File: src/rtl/pwm_core_mc.sv
// pwm_core_mc: multi-channel PWM timer core behind a simple synchronous
// register port.
//   clk_i, rst_i        : single clock, synchronous active-high reset
//   wr_en_i, rd_en_i    : one-cycle write strobe, read strobe
//   addr_i, wdata_i     : word index and write data
//   rdata_o             : combinational read data (0 when idle or unmapped)
//   pwm_o               : registered per-channel PWM outputs
//   irq_o               : overflow interrupt (ovif & ovie)
// Counting is edge-aligned (sawtooth) or center-aligned (triangle). Period
// and duty registers are double-buffered so that changes take effect at a
// period boundary.
module pwm_core_mc #(
  parameter int CHN_NUM    = 4,
  parameter int CNT_WIDTH  = 16,
  parameter int PSCR_WIDTH = 16
) (
  input  logic               clk_i,
  input  logic               rst_i,
  input  logic               wr_en_i,
  input  logic               rd_en_i,
  input  logic [4:0]         addr_i,
  input  logic [31:0]        wdata_i,
  output logic [31:0]        rdata_o,
  output logic [CHN_NUM-1:0] pwm_o,
  output logic               irq_o
);

  localparam logic [4:0] ADDR_CTRL = 5'd0;
  localparam logic [4:0] ADDR_PSCR = 5'd1;
  localparam logic [4:0] ADDR_CMP  = 5'd2;
  localparam logic [4:0] ADDR_STAT = 5'd3;
  localparam logic [4:0] ADDR_POL  = 5'd4;
  localparam logic [4:0] ADDR_CNT  = 5'd5;
  localparam int         ADDR_CR0  = 8;

  localparam logic [0:0] DIR_UP = 1'b0;
  localparam logic [0:0] DIR_DN = 1'b1;

  localparam logic [CNT_WIDTH-1:0]  CNT_ONE = CNT_WIDTH'(1);
  localparam logic [PSCR_WIDTH-1:0] PSC_ONE = PSCR_WIDTH'(1);

  logic                  ovie_q, ovie_d;
  logic                  en_q, en_d;
  logic                  cmode_q, cmode_d;
  logic                  ovif_q, ovif_d;
  logic [0:0]            dir_q, dir_d;
  logic [PSCR_WIDTH-1:0] pscr_q, pscr_d;
  logic [PSCR_WIDTH-1:0] psc_cnt_q, psc_cnt_d;
  logic [CNT_WIDTH-1:0]  cmp_pre_q, cmp_pre_d;
  logic [CNT_WIDTH-1:0]  cmp_act_q, cmp_act_d;
  logic [CNT_WIDTH-1:0]  cnt_q, cnt_d;
  logic [CHN_NUM-1:0]    pol_q, pol_d;
  logic [CHN_NUM-1:0]    pwm_q, pwm_d;
  logic [CNT_WIDTH-1:0]  cr_pre_q [CHN_NUM];
  logic [CNT_WIDTH-1:0]  cr_pre_d [CHN_NUM];
  logic [CNT_WIDTH-1:0]  cr_act_q [CHN_NUM];
  logic [CNT_WIDTH-1:0]  cr_act_d [CHN_NUM];

  logic wr_ctrl, clr, tick, upd;

  // Only the low bits of wdata_i are meaningful for most registers.
  logic unused_wdata;
  assign unused_wdata = ^wdata_i;

  assign wr_ctrl = wr_en_i && (addr_i == ADDR_CTRL);
  assign clr     = wr_ctrl && wdata_i[2];
  assign tick    = en_q && (psc_cnt_q >= pscr_q);

  always_comb begin
    ovie_d    = ovie_q;
    en_d      = en_q;
    cmode_d   = cmode_q;
    ovif_d    = ovif_q;
    dir_d     = dir_q;
    pscr_d    = pscr_q;
    psc_cnt_d = psc_cnt_q;
    cmp_pre_d = cmp_pre_q;
    cmp_act_d = cmp_act_q;
    cnt_d     = cnt_q;
    pol_d     = pol_q;
    pwm_d     = pwm_q;
    cr_pre_d  = cr_pre_q;
    cr_act_d  = cr_act_q;
    upd       = 1'b0;

    // Register port writes
    if (wr_en_i) begin
      case (addr_i)
        ADDR_CTRL: begin
          ovie_d  = wdata_i[0];
          en_d    = wdata_i[1];
          cmode_d = wdata_i[3];
        end
        ADDR_PSCR: pscr_d    = wdata_i[PSCR_WIDTH-1:0];
        ADDR_CMP:  cmp_pre_d = wdata_i[CNT_WIDTH-1:0];
        ADDR_POL:  pol_d     = wdata_i[CHN_NUM-1:0];
        default: begin
          for (int k = 0; k < CHN_NUM; k++) begin
            if (addr_i == 5'(ADDR_CR0 + k)) cr_pre_d[k] = wdata_i[CNT_WIDTH-1:0];
          end
        end
      endcase
    end

    // Prescaler: free-runs 0..PSCR while enabled, parked at 0 otherwise.
    if (!en_q || tick) psc_cnt_d = '0;
    else               psc_cnt_d = psc_cnt_q + PSC_ONE;

    // Counter step. CMP of 0 (and 1 in center mode) degenerates to a
    // counter stuck at 0 where every tick is a period boundary.
    if (tick && !clr) begin
      if (!cmode_q) begin
        if (cmp_act_q == '0 || cnt_q >= cmp_act_q - CNT_ONE) begin
          cnt_d = '0;
          upd   = 1'b1;
        end else begin
          cnt_d = cnt_q + CNT_ONE;
        end
      end else if (cmp_act_q <= CNT_ONE) begin
        cnt_d = '0;
        dir_d = DIR_UP;
        upd   = 1'b1;
      end else if (dir_q == DIR_UP) begin
        if (cnt_q >= cmp_act_q - CNT_ONE) begin
          dir_d = DIR_DN;
          cnt_d = cnt_q - CNT_ONE;
        end else begin
          cnt_d = cnt_q + CNT_ONE;
        end
      end else begin
        if (cnt_q == '0) begin
          dir_d = DIR_UP;
          cnt_d = cnt_q + CNT_ONE;
          upd   = 1'b1;
        end else begin
          cnt_d = cnt_q - CNT_ONE;
        end
      end
    end

    if (clr) begin
      cnt_d     = '0;
      dir_d     = DIR_UP;
      psc_cnt_d = '0;
    end

    // Shadows track the preload continuously while stopped so that a
    // restart always begins with the programmed values.
    if (upd || clr || !en_q) begin
      cmp_act_d = cmp_pre_q;
      cr_act_d  = cr_pre_q;
    end

    // Set has priority over a simultaneous write-1-to-clear.
    if (wr_en_i && addr_i == ADDR_STAT && wdata_i[0]) ovif_d = 1'b0;
    if (upd && ovie_q) ovif_d = 1'b1;

    for (int k = 0; k < CHN_NUM; k++) begin
      pwm_d[k] = en_q ? ((cnt_q < cr_act_q[k]) ^ pol_q[k]) : pol_q[k];
    end
  end

  always_ff @(posedge clk_i) begin
    if (rst_i) begin
      ovie_q    <= 1'b0;
      en_q      <= 1'b0;
      cmode_q   <= 1'b0;
      ovif_q    <= 1'b0;
      dir_q     <= DIR_UP;
      pscr_q    <= '0;
      psc_cnt_q <= '0;
      cmp_pre_q <= '0;
      cmp_act_q <= '0;
      cnt_q     <= '0;
      pol_q     <= '0;
      pwm_q     <= '0;
      for (int k = 0; k < CHN_NUM; k++) begin
        cr_pre_q[k] <= '0;
        cr_act_q[k] <= '0;
      end
    end else begin
      ovie_q    <= ovie_d;
      en_q      <= en_d;
      cmode_q   <= cmode_d;
      ovif_q    <= ovif_d;
      dir_q     <= dir_d;
      pscr_q    <= pscr_d;
      psc_cnt_q <= psc_cnt_d;
      cmp_pre_q <= cmp_pre_d;
      cmp_act_q <= cmp_act_d;
      cnt_q     <= cnt_d;
      pol_q     <= pol_d;
      pwm_q     <= pwm_d;
      cr_pre_q  <= cr_pre_d;
      cr_act_q  <= cr_act_d;
    end
  end

  // Read mux: CMP/CRk return the preload copy; clr always reads 0.
  always_comb begin
    rdata_o = '0;
    if (rd_en_i) begin
      case (addr_i)
        ADDR_CTRL: rdata_o = {28'd0, cmode_q, 1'b0, en_q, ovie_q};
        ADDR_PSCR: rdata_o = 32'(pscr_q);
        ADDR_CMP:  rdata_o = 32'(cmp_pre_q);
        ADDR_STAT: rdata_o = {31'd0, ovif_q};
        ADDR_POL:  rdata_o = 32'(pol_q);
        ADDR_CNT:  rdata_o = 32'(cnt_q);
        default: begin
          for (int k = 0; k < CHN_NUM; k++) begin
            if (addr_i == 5'(ADDR_CR0 + k)) rdata_o = 32'(cr_pre_q[k]);
          end
        end
      endcase
    end
  end

  assign pwm_o = pwm_q;
  assign irq_o = ovif_q & ovie_q;

endmodule
File: config.mk
export PLATFORM = asap7
export DESIGN_NAME = pwm_core_mc
export DESIGN_NICKNAME = d
export VERILOG_FILES = /design/src/rtl/pwm_core_mc.sv
export SDC_FILE = /design/constraint.sdc
export NUM_CORES = 1
export LEC_CHECK = 0
export ABC_AREA = 1
export BUFFER_PORTS_ARGS = -buffer_cell BUFx2_ASAP7_75t_R
export CORE_ASPECT_RATIO = 1.4
export CORE_MARGIN = 0.75
export CORE_UTILIZATION = 45
export CORNER = WC
export CTS_BUF_LIST = BUFx8_ASAP7_75t_R
export CTS_CLUSTER_SIZE = 14
export DETAILED_ROUTE_END_ITERATION = 16
export GPL_TIMING_DRIVEN = 0
export SLEW_MARGIN = 5
export SYNTH_ARGS = -nofsm -noshare
export SYNTH_HDL_FRONTEND = slang
export SYNTH_SLANG_ARGS = --single-unit
File: constraint.sdc
# times in ps, capacitances in fF
create_clock -name clk_i -period 900 [get_ports clk_i]
set_input_delay 135 -clock clk_i [delete_from_list [all_inputs] [get_ports clk_i]]
set_output_delay 135 -clock clk_i [all_outputs]
set_load 10 [all_outputs]
## Word-level counts from Yosys, hierarchy flattened

Index checks and enable logic that the tools add are counted.
Widths: inputs -> output; s select.

| word-level totals | value |
|---|---|
| flip-flop bits (word level) | 221 |
| bits of input ports | 41 |
| output and inout bits | 37 |
| logic and storage cells | 103 |

| cells by class | value |
|---|---|
| add/subtract/negate cells | 4 |
| $lt $le $gt $ge | 7 |
| equality and inequality tests | 9 |
| mux-type cells | 28 |
| bitwise gates (word level) | 6 |
| reduce and logical (&&, ||, !) cells | 29 |

Operators by type and width:

| kind | number |
|---|---|
| $pmux 32 s6 | 1 |
| $mux 32 | 4 |
| $mux 16 | 7 |
| $lt 16x16->1 | 4 |
| $add 16x1->16 const B | 2 |
| $ge 16x16->1 | 2 |
| $logic_not 16->1 | 2 |
| $sub 16x1->16 const B | 2 |
| $eq 5x4->1 const B | 4 |
| $le 16x1->1 const B | 1 |
| $mux 1 | 16 |
| $reduce_and 3->1 | 4 |
| $eq 5x2->1 const B | 2 |
| $eq 5x3->1 const B | 2 |
| $reduce_and 2->1 | 5 |
| $logic_and 1x1->1 | 7 |
| $eq 5x1->1 const B | 1 |
| $logic_not 5->1 | 1 |
| $logic_or 1x1->1 | 4 |
| $reduce_or 4->1 | 1 |
| $xor 1x1->1 | 4 |
| $reduce_or 3->1 | 1 |
| $logic_not 1->1 | 2 |
| $reduce_bool 2->1 | 1 |
| 3 further kinds | 3 |

## Longest topological paths before layout

Gate-level depths: netlist of run 1.

| depth | value |
|---|---|
| depth in word-level cells | 8 |
| depth in mapped cells | 17 |
| depth with buffers taken out | 15 |

## Least setup slack after synthesis of run 1

Ideal clock, no wire load.

| timing path | value |
|---|---|
| path kind | flip-flop to flip-flop |
| from | register cmp_act_q[1] |
| to | register cr_act_q[5] (netlist name) |
| library setup time | 29.9 ps |
| arrival time | 642.5 ps |
| data required time | 870.1 ps |
| path slack | 227.5 ps |
| stages on the path, launching flop included | 17 |
| path buffers | 3 |
| period minus slack after synthesis | 672.5 ps |
| cells stage by stage | DFFHQNx1 NAND2x2 NOR2x2 BUFx6f INVx1 NOR2x1 NAND2x1 NAND3x1 NAND2x1 NOR2x1 AOI21x1 OAI21x1 OAI21x1 BUFx2 BUFx2 NAND3x1 AOI21x1 |

| on the way | value |
|---|---|
| cells in the longest elaborated chain, start to end | 8 |
| elaborated cells on any way between the ends | 11 |
| classes of those cells | add/sub (1); order compare (2); mux (4); reduce/logical (4) |

RTL lines:

| what | RTL line | RTL |
|---|---|---|
| start, declared | 50 | `logic [CNT_WIDTH-1:0] cmp_act_q, cmp_act_d;` |
| start signal, assigned | 190 | `cmp_act_q <= cmp_act_d;` |
| $sub 16x1->16 | 113 | `if (cmp_act_q == '0 \|\| cnt_q >= cmp_act_q - CNT_ONE) begin` |
| $ge 16x16->1 | 113 |  |
| $logic_or 1x1->1 | 113 |  |
| $mux 1 | 113 |  |
| $mux 1 * | 112 | `if (!cmode_q) begin` |
| $mux 1 * | 111 | `if (tick && !clr) begin` |
| $logic_or 1x1->1 * (2 in series) | 149 | `if (upd \|\| clr \|\| !en_q) begin` |
| end signal, assigned | 195 | `cr_act_q <= cr_act_d;` |
| end, declared | 56 | `logic [CNT_WIDTH-1:0] cr_act_q [CHN_NUM];` |

Every way passes the cells marked *; elsewhere a longest branch is shown, timed or not.
A chain may end at the register's enable or synchronous reset.

## Worst setup path after layout of run 1

| timing path | value |
|---|---|
| from | register cnt_q[3] |
| to | output rdata_o[3] |

| on the way | value |
|---|---|
| cells in the longest elaborated chain, start to end | 2 |

RTL lines:

| what | RTL line | RTL |
|---|---|---|
| start, declared | 51 | `logic [CNT_WIDTH-1:0] cnt_q, cnt_d;` |
| start signal, assigned | 191 | `cnt_q <= cnt_d;` |
| $pmux 32 s6 | 203 | `case (addr_i)` |
| $mux 32 | 202 | `if (rd_en_i) begin` |
| end, declared | 23 | `output logic [31:0] rdata_o,` |

No other way between the ends.

==> results of run 1 <==
[per-stage QoR]
| stage | area [µm²] | utilization | hold slack [ps] |
|---|---|---|---|
| 3_5_place_dp | 226 | 0.472 | 97.9 |
| 4_1_cts | 233 | 0.485 | 72.3 |
| 3_3_place_gp | 226 | 0.472 | 98.1 |
| 5_1_grt | 233 | 0.485 | 70.7 |
| 2_1_floorplan | 218 | - | 95.0 |
| 6_report | 233 | 0.485 | 76.3 |
[where the power goes]
group	switching [mW]	internal [mW]	leakage, nW
clock network	0.0853	0.0939	111
registers	0.00181	0.233	556
logic	0.0336	0.0181	2530
[routing by layer]
layer / track usage / part of all wire / vias to the layer above / wire length (µm)
M5: 0.0346 / 0.040 / 2 / 234
M4: 0.0222 / 0.082 / 114 / 475
M3: 0.272 / 0.51 / 833 / 2970
M2: 0.274 / 0.36 / 8939 / 2100
M1: - / - / 6144 / -
M6: 0 / 0.00035 / 0 / 2
M7: 0 / 0 / - / 0
[final cells by class]
type                            count  area [µm²]
Tie cell                           16       0.700
Buffer                            229        16.8
Timing Repair Buffer               44        3.21
Tap cell                          192        5.60
Fill cell                        2615         247
Inverter                          287        12.6
Clock buffer                       31        5.42
Multi-Input combinational cell   1097         123
Sequential cell                   221        64.4
Clock inverter                     14       0.773
[state kept, by name (all words and copies together) (netlist names), 4 cells and up]
| signal | count |
|---|---|
| cr_act_q | 64 |
| cr_pre_q | 64 |
| pol_q | 4 |
| psc_cnt_q | 16 |
| pscr_q | 16 |
| cnt_q | 16 |
| cmp_act_q | 16 |
| pwm_o | 4 |
| cmp_pre_q | 16 |
[worst paths after layout]
kind | from | slack [ps] | to | cells past startpoint
setup / recovery | cnt_q[3] | 92 | rdata_o[3] | 8
hold / removal | wdata_i[0] | 76 | ovie_q | 2
setup reg to reg | cmp_act_q[1] | 137 | cmp_act_q[15] | 16
hold reg to reg | psc_cnt_q[9] | 99 | psc_cnt_q[9] | 2
[placed cells by master (no fill, tap or decap), drive strengths merged]
| cell type | instances |
|---|---|
| XOR2 | 34 |
| TIELO | 16 |
| AND4 | 6 |
| OR3 | 9 |
| AO221 | 22 |
| AOI221 | 3 |
| AOI22 | 10 |
| AO22 | 15 |
| OAI22 | 1 |
| OA21 | 35 |
| NAND2 | 197 |
| AND5 | 1 |
| AO21 | 55 |
| AND3 | 31 |
| OAI21 | 127 |
| OA211 | 108 |
| XNOR2 | 8 |
| DFFHQN | 221 |
| NOR2 | 104 |
| AO32 | 26 |
| OR2 | 5 |
| NAND3 | 91 |
| AND2 | 23 |
| AOI21 | 153 |
| OR4 | 7 |
| AOI211 | 1 |
| NOR3 | 6 |
| INV | 301 |
| MAJ | 17 |
| BUF | 304 |
| OR5 | 2 |
[cells by family after synthesis]
kind of cell | synth area share
compound gates | 0.296
xor+xnor | 0.0310
flops | 0.297
other cells | 0.000202
simple gates | 0.230
buf+inv | 0.135
fa+ha+maj | 0.0103
==> results.py, run 1 <==
metrics = {
    "critical_path": {
        "cp_max_fo": 10,
        "critPathTopFamily": "buffers and inverters",
        "path_buf_inv": 3,
        "worst_setup_path_end_kind": "primary output",
        "required_ps": 765,
        "cpPeakStageDelay_ps": 101,
        "crit_slowest_cell": "INVx1",
        "critPathKind": "flip-flop to primary output",
        "arrival_ps": 673,
        "critical_path.cell_chain": "BUFx2 > INVx1 > AND3x1 > AO21x1 > AO221x1 > AO221x1 > OA21x2 > BUFx2",
        "crit_path_start_kind": "flip-flop",
    },
    "layout": {
        "final_cell_count_no_fill": 2131,
        "synthToLayoutAreaGrowth_pct": 7.22,
        "antennaDiodeCount": 0,
        "drive_gt1_frac": 0.282,
        "final_nets": 1965,
    },
    "job": {
        "maxCapViolCount": 0,
    },
    "clock_network": {
        "htree_levels": 1,
        "cts_hold_buf": 0,
        "max-clock-path-buffers": 3,
        "cts_tree": "done",
        "postCtsResizedCells": 0,
        "cts_made_buffers": 28,
        "clock_latency_ps": 124,
        "path_clk_slew_ps": 24,
        "post-cts-setup-buffers": 0,
        "cts-root-buf": "BUFx8",
        "numClockSinks": 221,
    },
    "worst_hold_path": {
        "worst_hold_path_type": "primary input to flip-flop",
    },
    "detailed_routing": {
        "post_drt_wl_per_cell_um": 2.72,
        "drc": 0,
        "drt_iter0_drc": 347,
        "ant_nets": 0,
        "post_drt_via_cell_ratio": 7.52,
        "wl_um": 5790,
        "vias": 16032,
        "drt_pass1_iterations": 4,
    },
    "pwr": {
        "fin_total_pwr_mw": 0.469,
        "p_leak_nw": 3200,
        "vdd.ir_drop.worst_uv": 833,
        "power.density_mw_per_mm2": 2010,
    },
    "global_routing": {
        "grt_pass1_vias": 14166,
        "grt_first_pass_wirelength_um": 8380,
        "grt_max_degree": 15,
        "track_usage": 0.125,
        "gr-total-overflow": 0,
    },
    "yosys": {
        "syn_avg_cell_area_um2": 0.118,
        "synth_top_area_frac": 0.297,
        "synth_most_common_cell": "INVx1",
        "synth_cell_types": 36,
        "yosysSeqAreaShare": 0.297,
        "synthArstFlopShare": 0,
        "synth.cell_area_um2": 217,
        "synth_top_cells_by_count": "INVx1, BUFx2, DFFHQNx1",
        "synthCells": 1835,
        "synth_flop_cell": "DFFHQNx1",
        "yosysTopAreaCell": "DFFHQNx1",
        "synth_area_leaders": "DFFHQNx1, AOI21x1, NAND2x1, BUFx2, OAI21x1",
        "yosys_warnings": 1,
        "synth-seq-cells": 221,
    },
    "floorplanning": {
        "die_h_um": 27.5,
        "core.rowCount": 96,
        "start_util": 0.452,
        "die-area_um2": 551,
        "fp.dieW_um": 20.1,
        "ios": 78,
        "core_um2": 480,
    },
    "placed_design": {
        "dp_hpwl_um": 4590,
        "post-place-ws_ps": 57.1,
        "dp.cells": 2086,
        "io_buffers": 44,
        "gp_congestion": 0.616,
    },
    "timing": {
        "tns_ps": 0,
        "clock_skew_ps": 9.40,
        "hold_viol": 0,
        "worst_slack_ps": 91.8,
        "worstMarginPinSlew_ps": 229,
        "final_max_slew_viol_count": 0,
        "post-route-period-util": 0.898,
        "setup_viol": 0,
        "fin_crit_ps": 808,
        "fmax_mhz": 1240,
        "relSlewSlack": 0.286,
        "rsz0062_at_grt": "false",
    },
    "outcome": {
        "outcome": "complete, no violations",
    },
}
Power figures use the tool's default switching activity.
==> run 2: changes to the inputs <==
- BUFFER_PORTS_ARGS: -buffer_cell BUFx2_ASAP7_75t_R -> -buffer_cell BUFx3_ASAP7_75t_R
==> run 2 against run 1 <==
Clock skew is 0.84 ps higher. Sequential share of layout area is 0.20 points lower. Cell count is 0.38% higher. Design area is 0.74% higher. Worst setup slack better by 6.1 ps. Largest cell class unchanged. Highest routed layer is now M5.
==> results.py, run 2 (same netlist as run 1, synthesis figures left out) <==
metrics = {
    "job": {
        "maxCapViolCount": 0,
    },
    "critical_path": {
        "critPathKind": "flip-flop to primary output",
        "critPathTopFamily": "buffers and inverters",
        "worst_setup_path_end_kind": "primary output",
        "arrival_ps": 667,
        "cpPeakStageDelay_ps": 105,
        "path_buf_inv": 3,
        "required_ps": 765,
        "critical_path.cell_chain": "BUFx2 > INVx1 > AND3x1 > AO21x1 > AO221x1 > AO221x1 > OA21x2 > BUFx3",
        "crit_slowest_cell": "INVx1",
        "path_common_cell": "AO221x1",
        "crit_path_start_kind": "flip-flop",
        "cp_max_fo": 10,
    },
    "floorplanning": {
        "ios": 78,
        "start_util": 0.452,
        "die_h_um": 27.5,
        "die-area_um2": 551,
        "fp.dieW_um": 20.1,
        "core_um2": 480,
        "core.rowCount": 96,
    },
    "global_routing": {
        "track_usage": 0.126,
        "grt_pass1_vias": 14434,
        "gr-total-overflow": 0,
        "grt_first_pass_wirelength_um": 8450,
        "grt_max_degree": 15,
    },
    "timing": {
        "worstMarginPinSlew_ps": 229,
        "rsz0062_at_grt": "false",
        "hold_viol": 0,
        "relSlewSlack": 0.285,
        "fin_crit_ps": 802,
        "final_max_slew_viol_count": 0,
        "clock_skew_ps": 10.2,
        "fmax_mhz": 1250,
        "post-route-period-util": 0.891,
        "tns_ps": 0,
        "setup_viol": 0,
    },
    "detailed_routing": {
        "post_drt_wl_per_cell_um": 2.71,
        "vias": 15866,
        "drt_pass1_iterations": 4,
        "post_drt_via_cell_ratio": 7.42,
        "drt_iter0_drc": 279,
        "wl_um": 5800,
        "ant_nets": 0,
        "drc": 0,
    },
    "pwr": {
        "vdd.ir_drop.worst_uv": 891,
        "p_leak_nw": 3250,
        "power.density_mw_per_mm2": 2080,
    },
    "layout": {
        "final_cell_count_no_fill": 2139,
        "top_regs": "cr_act_q x64, cr_pre_q x64",
        "drive_gt1_frac": 0.285,
        "final_nets": 1966,
        "synthToLayoutAreaGrowth_pct": 8.01,
        "final_cell_mix": "INVx1, BUFx2, DFFHQNx1",
        "antennaDiodeCount": 0,
        "final_common_cell": "INVx1",
    },
    "clock_network": {
        "cts_hold_buf": 0,
        "postCtsResizedCells": 0,
        "cts-root-buf": "BUFx8",
        "numClockSinks": 221,
        "cts_made_buffers": 29,
        "cts_tree": "done",
        "htree_levels": 1,
        "clock_latency_ps": 125,
        "max-clock-path-buffers": 3,
        "post-cts-setup-buffers": 0,
        "path_clk_slew_ps": 23,
    },
    "worst_hold_path": {
        "worst_hold_path_type": "primary input to flip-flop",
    },
    "placed_design": {
        "gp_congestion": 0.613,
        "dp_hpwl_um": 4610,
        "dp.cells": 2086,
        "io_buffers": 44,
    },
    "outcome": {
        "outcome": "complete, no violations",
    },
}
==> run 2: worst register-to-register path, stage by stage, from the launching register on <==
cell,delay [ps]
DFFHQNx1,107
NAND2x2,45
NOR2x2,36
BUFx6f,44
INVx1,22
NOR2x1,32
NAND2x1,41
NAND3x1,30
NAND2x1,33
NOR2x1,29
AOI21x1,31
OAI21x1,51
OAI21x1,30
BUFx2,62
BUFx2,91
NAND3x1,29
AOI21x1,29
==> run 2: through the flow <==
step	worst slack (ps)	instance area (µm²)	total power, mW	hold slack, ps	utilization
global route	75.2	234	0.501	60.9	0.488
detailed placement	62.9	227	0.298	98.0	0.473
CTS	97.6	234	0.490	63.0	0.488
global placement	66.9	227	0.297	97.9	0.473
floorplan	228	218	0.286	95.0	-
finish	97.9	234	0.489	68.2	0.488
==> run 2: per-layer routing <==
layer	track usage	wire length, µm	vias to the layer above	part of all wire
M7	0	0	-	0
M6	0	0	0	0
M5	0.0354	237	0	0.041
M4	0.0223	438	128	0.075
M3	0.274	2990	767	0.52
M2	0.274	2140	8818	0.37
M1	-	-	6153	-
==> run 2: cell type report <==
type	instances	area, µm²
sequential	221	64.4
inverter	287	12.6
timing repair buffer	44	3.85
buffer	229	16.8
clock buffer	36	6.30
tap	192	5.60
fill	2637	246
clock inverter	17	0.977
tie	16	0.700
multi-input combinational	1097	123
==> run 2: report_power, final <==
group / internal (mW) / switching (mW) / total, mW
combinational: 0.0186 / 0.0337 / 0.0548
clock: 0.109 / 0.0893 / 0.199
sequential: 0.233 / 0.00181 / 0.235
==> run 2: final timing paths <==
path                 from            end  slack, ps  cells after the start
min reg2reg  psc_cnt_q[9]   psc_cnt_q[9]         99                      2
max reg2reg  cmp_act_q[1]  cmp_act_q[15]        133                     16
max              cnt_q[3]     rdata_o[3]         98                      8
min            wdata_i[0]         ovie_q         68                      2
==> run 3: changes to the inputs <==
- ABC_AREA: 1 -> not set
- clock period: 900 -> 920 ps (I/O delays scaled with it)
==> run 3 against run 2 <==
Synthesized area fell by 7.9%. Synthesized cell count down 11%. Critical path depth rose by 5. Via count down 6.9%. Critical endpoint is now cr_act_q[51]. Clock-buffer cell count unchanged. Clock power decreased by 6%.
==> results.py, run 3 <==
metrics = {
    "clock_network": {
        "path_clk_slew_ps": 22,
        "cts_tree": "done",
        "htree_levels": 1,
        "cts_hold_buf": 0,
        "post-cts-setup-buffers": 0,
        "clock_latency_ps": 122,
        "max-clock-path-buffers": 3,
        "cts_made_buffers": 28,
        "cts-root-buf": "BUFx8",
        "postCtsResizedCells": 0,
        "numClockSinks": 221,
    },
    "detailed_routing": {
        "wl_um": 5480,
        "post_drt_via_cell_ratio": 7.71,
        "post_drt_wl_per_cell_um": 2.86,
        "vias": 14772,
        "drt_iter0_drc": 388,
        "ant_nets": 0,
        "drt_pass1_iterations": 4,
        "drc": 0,
    },
    "critical_path": {
        "required_ps": 1025,
        "critPathKind": "flip-flop to flip-flop",
        "crit_path_start_kind": "flip-flop",
        "crit_start": "cmp_act_q[0]",
        "timing.rr.start": "cmp_act_q[0]",
        "cp_max_fo": 10,
        "arrival_ps": 981,
        "worst_setup_path_end_kind": "flip-flop",
    },
    "pwr": {
        "p_int_mw": 0.353,
        "power.density_mw_per_mm2": 2160,
        "switching_power_mw": 0.111,
        "pwr-share-comb": 0.104,
        "p_sw_frac": 0.237,
        "clkPwrFrac": 0.401,
        "vdd.ir_drop.worst_uv": 890,
        "seqPwrFrac": 0.495,
        "p_leak_nw": 3520,
    },
    "yosys": {
        "synth_flop_cell": "DFFHQNx1",
        "yosysTopAreaCell": "DFFHQNx1",
        "synth_comb_area_leader": "compound AO/OA/AOI/OAI gates",
        "yosysSeqAreaShare": 0.322,
        "synth_cell_types": 40,
        "synth-seq-cells": 221,
        "synth_xor_area_frac": 0.0441,
        "synth-simple-area-share": 0.196,
        "synthArstFlopShare": 0,
        "synth_area_leaders": "DFFHQNx1, OA211x2, NAND2x1, BUFx2, XNOR2x2",
        "synth_most_common_cell": "BUFx2",
        "synth.cell_area_um2": 200,
        "synth_top_area_frac": 0.322,
        "yosys_warnings": 1,
        "synth_top_cells_by_count": "BUFx2, DFFHQNx1, OA211x2",
        "yosys.area_share.adder": 0.0118,
        "syn_avg_cell_area_um2": 0.123,
        "synth_compound_area_frac": 0.272,
        "synthCells": 1626,
    },
    "global_routing": {
        "gr-total-overflow": 0,
        "grt_max_degree": 14,
        "grt_first_pass_wirelength_um": 7800,
        "grt_pass1_vias": 13166,
        "track_usage": 0.127,
    },
    "worst_hold_path": {
        "worst_hold_path_type": "primary input to flip-flop",
        "min-delay-start": "rst_i",
    },
    "timing": {
        "hold_viol": 0,
        "fmax_mhz": 1140,
        "worstMarginPinSlew_ps": 201,
        "relSlewSlack": 0.373,
        "tns_ps": 0,
        "fin_crit_ps": 876,
        "setup_viol": 0,
        "post-route-period-util": 0.952,
        "clock_skew_ps": 8.62,
        "worst_slack_ps": 44.5,
        "rsz0062_at_grt": "false",
        "final_max_slew_viol_count": 0,
    },
    "floorplanning": {
        "start_util": 0.453,
        "core.rowCount": 92,
        "fp.dieW_um": 19.3,
        "die_h_um": 26.4,
        "core_um2": 441,
        "die-area_um2": 510,
        "ios": 78,
    },
    "layout": {
        "final_nets": 1755,
        "nFillCells": 2367,
        "final_common_cell": "BUFx2",
        "design_area_um2": 216,
        "drive_gt1_frac": 0.484,
        "final_cell_count_no_fill": 1915,
        "synthToLayoutAreaGrowth_pct": 8.30,
        "antennaDiodeCount": 0,
        "final_cell_mix": "BUFx2, DFFHQNx1, OA211x2",
        "top_regs": "cr_act_q x64, cr_pre_q x64",
    },
    "placed_design": {
        "dpl-instance-area_um2": 210,
        "gp_congestion": 0.629,
        "io_buffers": 43,
        "post-place-ws_ps": 38.7,
        "dp_hpwl_um": 4400,
        "dp.cells": 1868,
    },
    "job": {
        "maxCapViolCount": 0,
    },
    "outcome": {
        "outcome": "complete, no violations",
    },
}
run 3: cell count changes in the layout (fill, tap and decap cells not counted), sizes merged, moves of 32 or more:
cell / delta
AOI21: -139
BUF: +70
INV: -155
NAND3: -90
NOR2: -74
OA211: +106
OA22: +32
OAI21: -111
OR3: +33
XNOR2: +43
run 3: path summary, 6_finish.rpt:
kind / slack [ps] / depth (start not counted) / end
worst min register to register: 103 / 2 / psc_cnt_q[13]
worst min-delay path: 38 / 2 / ovif_q
worst max-delay path: 44 / 13 / cr_act_q[51]
worst max register to register: 44 / 13 / cr_act_q[51]
run 3: kinds of logic (layout without fill, tap and decap cells):
| family | Yosys count | count (layout) |
|---|---|---|
| xor+xnor | 55 | 55 |
| compound gates | 453 | 453 |
| buf+inv | 438 | 528 |
| other cells | 1 | 16 |
| flops | 221 | 221 |
| fa+ha+maj | 18 | 18 |
| simple gates | 440 | 440 |
run 3: through the flow:
stage	utilization	power [mW]	hold WS, ps
after detailed placement	0.475	0.287	102
after CTS	0.490	0.469	34.0
after floorplan	-	0.277	99.3
after global routing	0.490	0.478	30.7
after global placement	0.475	0.287	102
final	0.490	0.468	38.3
run 3: power by group through the flow:
stage / registers [mW] / clock network, mW / logic (mW)
after floorplan: 0.238 / 0 / 0.0383
after global placement: 0.239 / 0 / 0.0482
after detailed placement: 0.239 / 0 / 0.0484
after CTS: 0.231 / 0.189 / 0.0485
after global routing: 0.231 / 0.197 / 0.0502
final: 0.231 / 0.188 / 0.0487
run 3: routing by layer:
| layer | global-route usage | vias up | routed length [µm] |
|---|---|---|---|
| M7 | 0 | - | 0 |
| M6 | 0 | 0 | 0 |
| M5 | 0.0325 | 0 | 195 |
| M4 | 0.0187 | 139 | 358 |
| M3 | 0.304 | 801 | 3060 |
| M2 | 0.253 | 8213 | 1860 |
| M1 | - | 5619 | - |
run 3: area by class of cell:
type | count | area (µm²) | area share
plain buffers | 300 | 24.7 | 0.114
clock buffers | 36 | 6.30 | 0.0291
clock inverters | 11 | 0.510 | 0.00236
inverters | 138 | 6.04 | 0.0279
multi-input cells | 966 | 105 | 0.483
flip-flops and latches | 221 | 64.4 | 0.298
well taps | 184 | 5.37 | 0.0248
tie cells | 16 | 0.700 | 0.00323
repair buffers | 43 | 3.76 | 0.0174
run 3: critical path: stages, from the launching register on:
cell,delay [ps]
DFFHQNx1,111
AND4x1,75
BUFx2,59
AND3x1,58
XNOR2x2,62
OR2x2,38
MAJx2,42
OA22x2,47
AND3x1,40
AO21x1,53
OAI21x1,96
BUFx2,91
OA211x2,56
BUFx6f,24
